--- config.mk ---
export PLATFORM = ihp-sg13g2
export DESIGN_NAME = prog_load_ctrl
export DESIGN_NICKNAME = d
export VERILOG_FILES = /design/src/rtl/prog_load_ctrl.sv
export SDC_FILE = /design/constraint.sdc
export NUM_CORES = 1
export LEC_CHECK = 0
export BUFFER_PORTS_ARGS = -buffer_cell sg13g2_buf_2
export CORE_MARGIN = 17
export CORE_UTILIZATION = 35
export CTS_BUF_LIST = sg13g2_buf_4 sg13g2_buf_8
export CTS_CLUSTER_DIAMETER = 200
export DETAILED_ROUTE_END_ITERATION = 6
export PLACE_DENSITY = 0.63
export SETUP_SLACK_MARGIN = 0.5
export SLEW_MARGIN = 20
export SYNTH_ARGS = -nofsm -noshare
export SYNTH_HDL_FRONTEND = slang
export SYNTH_SLANG_ARGS = --single-unit
--- constraint.sdc ---
create_clock -name clk -period 1.5 [get_ports clk]
set_input_delay 0.15 -clock clk [delete_from_list [all_inputs] [get_ports clk]]
set_output_delay 0.15 -clock clk [all_outputs]
set_load 0.005 [all_outputs]
--- src/rtl/prog_load_ctrl.sv ---
// ============================================================================
// Module   : prog_load_ctrl
// Brief    : Program-RAM port arbiter and load/boot sequencer for the S86 CPU.
//            Optional macro PGM_CKSUM_EN enables image checksum verification.
// Revision : 1.0 - initial release
// ============================================================================
`default_nettype none

module prog_load_ctrl #(
    parameter int ADDR_W   = 16,
    parameter int DATA_W   = 16,
    parameter int DEPTH    = 16384,
    parameter int BOOT_DLY = 16,
    parameter int IDLE_TO  = 1000000
) (
    input  logic              clk,
    input  logic              rst,
    input  logic              load_req,
    input  logic              pg_wen,
    input  logic [ADDR_W-1:0] pg_adr,
    input  logic [DATA_W-1:0] pg_dat,
    input  logic              pg_done,
    input  logic              cpu_en,
    input  logic              cpu_we,
    input  logic [ADDR_W-1:0] cpu_adr,
    input  logic [DATA_W-1:0] cpu_din,
    output logic              mem_en,
    output logic              mem_we,
    output logic [ADDR_W-1:0] mem_adr,
    output logic [DATA_W-1:0] mem_din,
    output logic              cpu_rst,
    output logic              upg_rst,
    output logic              load_busy,
    output logic              load_err,
    output logic [ADDR_W:0]   word_cnt,
    output logic [DATA_W-1:0] pg_sum
);

    localparam int BOOT_W = (BOOT_DLY > 1) ? $clog2(BOOT_DLY) : 1;
    localparam int IDLE_W = (IDLE_TO > 1) ? $clog2(IDLE_TO) : 1;

    typedef enum logic [1:0] {
        ST_BOOT = 2'd0,
        ST_RUN  = 2'd1,
        ST_LOAD = 2'd2,
        ST_HALT = 2'd3
    } state_t;

    state_t              r_state;
    logic [BOOT_W-1:0]   r_boot_cnt;
    logic [IDLE_W-1:0]   r_idle_cnt;
    logic                r_started;
    logic                r_done_q;
    logic [DATA_W-1:0]   r_sum;

    logic                w_in_range;
    logic                w_wr_ok;
    logic                w_done_edge;
    logic                w_sum_ok;
    logic [DATA_W-1:0]   w_sum_next;

    assign w_in_range  = (32'(pg_adr) < DEPTH);
    assign w_wr_ok     = (r_state == ST_LOAD) && pg_wen && w_in_range;
    assign w_done_edge = pg_done && !r_done_q;

`ifdef PGM_CKSUM_EN
    // Sum includes a write landing in the same cycle as the done edge.
    assign w_sum_next = r_sum + (w_wr_ok ? pg_dat : '0);
    assign w_sum_ok   = (w_sum_next == '0);
`else
    assign w_sum_next = '0;
    assign w_sum_ok   = 1'b1;
`endif

    assign pg_sum = r_sum;

    always_comb begin
        if (r_state == ST_LOAD) begin
            mem_en  = pg_wen;
            mem_we  = pg_wen && w_in_range;
            mem_adr = pg_adr;
            mem_din = pg_dat;
        end else begin
            mem_en  = cpu_en;
            mem_we  = cpu_we;
            mem_adr = cpu_adr;
            mem_din = cpu_din;
        end
    end

    always_ff @(posedge clk) begin
        if (rst) begin
            r_state    <= ST_BOOT;
            r_boot_cnt <= '0;
            r_idle_cnt <= '0;
            r_started  <= 1'b0;
            r_done_q   <= 1'b0;
            r_sum      <= '0;
            cpu_rst    <= 1'b1;
            upg_rst    <= 1'b1;
            load_busy  <= 1'b0;
            load_err   <= 1'b0;
            word_cnt   <= '0;
        end else begin
            r_done_q <= pg_done;
            case (r_state)
                ST_LOAD: begin
                    if (pg_wen) begin
                        r_idle_cnt <= '0;
                        if (w_in_range) begin
                            if (word_cnt != '1) begin
                                word_cnt <= word_cnt + 1'b1;
                            end
                            r_started <= 1'b1;
                        end else begin
                            load_err <= 1'b1;
                        end
                    end else if (r_started) begin
                        r_idle_cnt <= r_idle_cnt + 1'b1;
                    end
                    r_sum <= w_sum_next;

                    if (w_done_edge) begin
                        upg_rst    <= 1'b1;
                        load_busy  <= 1'b0;
                        r_boot_cnt <= '0;
                        if (w_sum_ok) begin
                            r_state <= ST_BOOT;
                        end else begin
                            r_state  <= ST_HALT;
                            load_err <= 1'b1;
                        end
                    end else if (r_started && !pg_wen &&
                                 r_idle_cnt == IDLE_W'(IDLE_TO - 1)) begin
                        r_state   <= ST_HALT;
                        upg_rst   <= 1'b1;
                        load_busy <= 1'b0;
                        load_err  <= 1'b1;
                    end
                end
                default: begin
                    // BOOT, RUN and HALT all leave on a load request.
                    if (load_req) begin
                        r_state    <= ST_LOAD;
                        cpu_rst    <= 1'b1;
                        upg_rst    <= 1'b0;
                        load_busy  <= 1'b1;
                        load_err   <= 1'b0;
                        word_cnt   <= '0;
                        r_sum      <= '0;
                        r_idle_cnt <= '0;
                        r_started  <= 1'b0;
                    end else if (r_state == ST_BOOT) begin
                        if (r_boot_cnt == BOOT_W'(BOOT_DLY - 1)) begin
                            r_state <= ST_RUN;
                            cpu_rst <= 1'b0;
                        end else begin
                            r_boot_cnt <= r_boot_cnt + 1'b1;
                        end
                    end
                end
            endcase
        end
    end

endmodule

`default_nettype wire

==> results of run 1 <==
timing repair:
item | in CTS | in global routing
gates resized for setup | 65 | 23
pin swaps | 26 | 33
setup buffers | 47 | 22
gates cloned | 0 | 0
setup endpoints to repair | 80 | 81
through the flow:
| stage | power, uW | hold slack, ns | cells | utilization (%) |
|---|---|---|---|---|
| CTS | 2750 | 0.0596 | 629 | 51.9 |
| floorplan | 2000 | 0.240 | 446 | - |
| global route | 2870 | 0.0365 | 651 | 53.8 |
| global placement | 2140 | 0.281 | 566 | 46.5 |
| detailed placement | 2150 | 0.277 | 566 | 46.5 |
| finish | 2770 | 0.0747 | 651 | 53.8 |
placed cells by master (no fill, tap or decap), drive strengths merged:
cell / n
and4: 5
o21ai: 21
buf: 233
nand3b: 4
and2: 10
or2: 3
a21o: 13
nand3: 21
inv: 23
nor2: 31
or3: 1
a22oi: 4
tielo: 16
nand4: 18
or4: 2
and3: 6
a221oi: 2
dfrbpq: 49
a21oi: 31
nor4: 15
xnor2: 3
nand2: 17
nor2b: 8
nand2b: 10
tiehi: 49
xor2: 8
mux2: 35
nor3: 13
state kept, by name, summed over array words and instances, names as in the netlist:
signal	count
load_busy	1
load_err	1
r_done_q	1
r_idle_cnt	20
r_boot_cnt	4
r_state	2
cpu_rst	1
r_started	1
upg_rst	1
word_cnt	17
path summary, 6_finish.rpt:
| path | cells past startpoint | to | from |
|---|---|---|---|
| hold reg to reg | 2 | r_boot_cnt[3] | r_boot_cnt[3] |
| setup reg to reg | 7 | word_cnt[7] | word_cnt[12] |
| hold / removal | 2 | r_done_q | pg_done |
| setup / recovery | 7 | word_cnt[7] | word_cnt[12] |
routing by layer:
layer | GRT usage [%] | wire, um | vias to the layer above
Metal5 | 0 | 0 | -
Metal2 | 21.5 | 9720 | 1652
Metal1 | - | - | 1864
Metal3 | 10.5 | 5980 | 77
Metal4 | 0.102 | 456 | 0
kinds of logic after synthesis:
family / count (synthesis)
AND/OR/NAND/NOR: 164
AO/OA/AOI/OAI: 71
buffers and inverters: 51
flip-flops: 49
multiplexers: 35
XOR/XNOR: 11
other: 2
final cells by class:
type,count,area [um2],share of cell area [%]
clock buffer,9,131,1.51
clock inverter,7,38.1,0.440
inverter,16,87.1,1.01
multi-input combinational,281,3300,38.1
sequential,49,2440,28.2
tie,65,472,5.44
timing repair buffer,224,2200,25.4
power breakdown:
part	internal (uW)	switching, uW	total (uW)
clock	236	312	548
sequential	1770	7.70	1780
combinational	248	189	437
total	2260	509	2770
==> flow_summary.toml, run 1 <==
[cts]
path_clk_slew_ns = 0.05
h-tree-depth = 3
cts_num_sinks = 49
cts_root_buf = "buf_4"
clock_latency_ns = 0.23
cts_buffers = 9
max-clock-path-buffers = 2
postCtsHoldBufs = 0
cts_tree = "built"

[synth]
synth_comb_area_leader = "simple AND/OR/NAND/NOR gates"
yosysWarnings = 1
yosysTopAreaCell = "dfrbpq_1"
syn_area_um2 = 5860
syn_inst = 383
synth_cell_types = 35
synth_area_per_cell_um2 = 15.3
ys_seq_elements = 49
ys.flop_type = "dfrbpq_1"
synthXorXnorAreaFrac_pct = 2.72
synth-compound-area-share_pct = 12.2
synthMuxAreaShare_pct = 10.8
synth_top_area_share_pct = 40.9
synth_most_common_cell = "dfrbpq_1"
synth_area_leaders = "dfrbpq_1 41%, mux2_1 11%, a21oi_1 4.6%"
ys_seq_area_share_pct = 40.9
synth-simple-area-share_pct = 26.7
synth_common_cells = "49 x dfrbpq_1, 35 x mux2_1, 31 x nor2_1, 30 x a21oi_1, 29 x buf_1"

[pwr]
powerDensity_nw_per_um2 = 319
p_leak_uw = 0.511
peakVddDrop_uv = 3630

[floorplan]
dieArea_um2 = 26700
rows = 33
die_width_um = 163
start_util_pct = 36.4
die_y_um = 163
well_tap_count = 0
boundaryPins = 142
core_area_um2 = 16100

[routing]
ant_nets = 0
routedWlPerCell_um = 24.8
wirelength_um = 16200
via_per_inst = 5.52
drt-pass1-iter-count = 4
vias = 3593
drt_iter0_markers = 199
drc = 0

[placed_design]
port_buffers = 125
hpwlAfterDp_um = 12100
dp_slack_ns = 0.165
gp_congestion = 0.477
place_area_um2 = 7490

[timing]
setup_ws_ns = 0.243
rsz0062_at_grt = "true"
finalMaxSlewViolations = 0
fin_crit_sh_pct = 83.8
hold_viol_final = 0
tightest_slew_ns = 0.253
setup_tns_ns = 0
finClkSkew_ns = 0.00749
setup_viol = 0
drv_fanout = 0
finalCriticalPeriod_ns = 1.26
slew_headroom_pct = 89.9
timing.fmax_ghz = 0.795

[run]
maxCapViolations = 0

[critical_path]
crit_chain = "nand4_1, buf_1, nor4_2, a22oi_1, buf_4, nand2b_1, a21oi_1"
worst_setup_path_start_kind = "flip-flop"
critPathCaptureType = "flip-flop"
critical_path_class = "flip-flop to flip-flop"
crit_fanout = 4
reg2reg_slack_ns = 0.24
cp_slowest_cell = "dfrbpq_1"
max_stage_delay_ns = 0.24
arrival_ns = 1.37
crit_family = "simple AND/OR/NAND/NOR gates"
path_buf_inv = 2
worst_ep_required_time_ns = 1.61

[global_route]
antenna_found_initial = 0
grt_pass1_wl_um = 23800
grt_pass1_vias = 3550
grt_max_degree = 9
grt_util_all_layers_pct = 7.71
gr-total-overflow = 0

[final_layout]
postLayoutCellArea_um2 = 8670
fill_cells = 942
drive_gt1_share_pct = 35.9
syn2layout_area_growth_pct = 47.8
antenna-diode-count = 0
fin_nets = 717

[hold_path]
hold_class = "primary input to flip-flop"

[run_status]
status = "complete, no violations"
Note: power is estimated with default switching activity, not from simulation.
==> inputs of run 2 (changes only) <==
==> constraint.sdc (replaced) <==
create_clock -name clk -period 1.3 [get_ports clk]
set_input_delay 0.13 -clock clk [delete_from_list [all_inputs] [get_ports clk]]
set_output_delay 0.13 -clock clk [all_outputs]
set_load 0.005 [all_outputs]
==> run 2 against run 1 <==
  * Clock power grew 15%
  * Worst hold slack worse by 0.018 ns
  * Via count rose by 0.31%
  * Sequential power up 15%
  * Critical path depth up 4
  * Cell area rose by 6.1%
  * Core utilization rose by 3.3 points
  * Sequential cell count unchanged
  * Die area did not move
  * Combinational power rose by 31%
  * Clock-buffer cell count stayed put
  * Critical path type unchanged
  * Largest power group unchanged
==> flow_summary.toml, run 2 (synthesis results as in run 1) <==
[final_layout]
drive_gt1_share_pct = 41.7
largest_reg_flops = 20
register_area_um2 = 2440
finalNonFillerCells = 666
antenna-diode-count = 0
fin_nets = 732
top_regs = "r_idle_cnt: 20 flops, word_cnt: 17 flops, r_boot_cnt: 4 flops"
mostFrequentLayoutCell = "buf_2"
layout_common_cells = "157 x buf_2, 49 x tiehi, 48 x buf_1"
multi_input_area_um2 = 3360
top_register = "r_idle_cnt"
fill_cells = 876
syn2layout_area_growth_pct = 56.7

[timing]
rsz0062_at_grt = "true"
timing.fmax_ghz = 0.800
finClkSkew_ns = 0.00379
drv_fanout = 0
setup_viol = 0
slew_headroom_pct = 91.6
whs_ns = 0.0568
setup_tns_ns = 0
fin_crit_sh_pct = 96.2
hold_viol_final = 0
tightest_slew_ns = 0.212
finalCriticalPeriod_ns = 1.25
finalMaxSlewViolations = 0

[pwr]
peakVddDrop_uv = 3820
p_sw_share_pct = 18.2
internal-power_uw = 2660
p_leak_uw = 0.500
fin_total_pwr_uw = 3250
pwr-share-comb_pct = 17.6
p_clk_share_pct = 19.3
switchingPower_uw = 593
powerDensity_nw_per_um2 = 354
pwr-share-seq_pct = 63.1

[critical_path]
cp_slowest_cell = "dfrbpq_2"
worst_ep_required_time_ns = 1.41
crit_chain = "buf_2, buf_8, buf_8, nand3b_1, nor3_2, buf_1, buf_2, buf_8, nand2b_1, mux2_1, a21oi_1"
crit_top_cell = "buf_8"
arrival_ns = 1.36
critical_path_class = "flip-flop to flip-flop"
crit_fanout = 5
max_stage_delay_ns = 0.19
worst_setup_path_start_kind = "flip-flop"
critPathCaptureType = "flip-flop"

[floorplan]
core_area_um2 = 16100
die_y_um = 163
start_util_pct = 36.4
well_tap_count = 0
boundaryPins = 142
dieArea_um2 = 26700
rows = 33
die_width_um = 163

[routing]
routedWlPerCell_um = 24.4
via_per_inst = 5.41
ant_nets = 0
drt-pass1-iter-count = 4
vias = 3604
drc = 0
drt_iter0_markers = 234
wirelength_um = 16200

[global_route]
grt_pass1_vias = 3606
antenna_found_initial = 0
gr-total-overflow = 0
grt_max_degree = 9
grt_pass1_wl_um = 24000
grt_util_all_layers_pct = 7.78

[cts]
max-clock-path-buffers = 2
h-tree-depth = 3
cts_tree = "built"
postCtsHoldBufs = 0
clock_latency_ns = 0.23
cts_root_buf = "buf_4"
cts_num_sinks = 49
cts_buffers = 9
path_clk_slew_ns = 0.05

[placed_design]
gp_congestion = 0.644
hpwlAfterDp_um = 12000
dpl.cell_count = 579
port_buffers = 125

[hold_path]
hold_class = "primary input to flip-flop"

[run]
maxCapViolations = 0

[run_status]
status = "complete, no violations"
## run 2: cell types whose count changed in the layout (fill, tap and decap cells not counted), sizes merged
cell and delta:
buf +15
## run 2: critical path: cells and delay by family, from the launching register on
kind,cells,cell delay [ns]
DFF,1,0.19
AOI/OAI and AO/OA,1,0.07
muxes,1,0.11
and+or+nand+nor,3,0.27
buffers and inverters,6,0.48
## run 2: power groups by stage
stage	clock, uW	sequential [uW]	combinational [uW]
detailed placement	0	2080	401
CTS	660	2050	498
global route	717	2050	613
finish	628	2050	572
floorplan	0	2080	256
global placement	0	2080	394
## run 2: area by class of cell
| type | count | area share [%] |
|---|---|---|
| clock buffer | 9 | 1.42 |
| clock inverter | 7 | 0.415 |
| inverter | 16 | 0.947 |
| multi-input combinational | 281 | 36.5 |
| sequential | 49 | 26.6 |
| tie | 65 | 5.13 |
| timing repair buffer | 239 | 29.0 |
## run 2: path summary, 6_finish.rpt
kind | start | endpoint | slack (ns) | cells past startpoint
max | r_state[1] | word_cnt[13] | 0.05 | 11
min | pg_done | r_done_q | 0.06 | 2
max reg2reg | r_state[1] | word_cnt[13] | 0.05 | 11
min reg2reg | r_boot_cnt[3] | r_boot_cnt[3] | 0.28 | 2
## run 2: per-layer routing
| metal | GRT usage, % | up-vias | routed length (um) |
|---|---|---|---|
| Metal1 | - | 1895 | - |
| Metal2 | 20.2 | 1643 | 8860 |
| Metal3 | 11.8 | 64 | 6950 |
| Metal4 | 0 | 2 | 410 |
| Metal5 | 0 | - | 28 |
## run 2: per-stage QoR
stage	util, %	setup WS, ns	instance area, um2
2_1_floorplan	-	0.199	6660
3_3_place_gp	47.4	0.0760	7630
3_5_place_dp	47.4	0.0738	7630
4_1_cts	53.1	0.0771	8560
5_1_grt	57.1	-0.0287	9190
6_report	57.1	0.0498	9190
## run 2: repair_timing
action / 4_1_cts / 5_1_grt
gates resized for setup: 70 / 61
setup buffers: 42 / 29
pin swaps: 33 / 30
setup endpoints to repair: 84 / 93
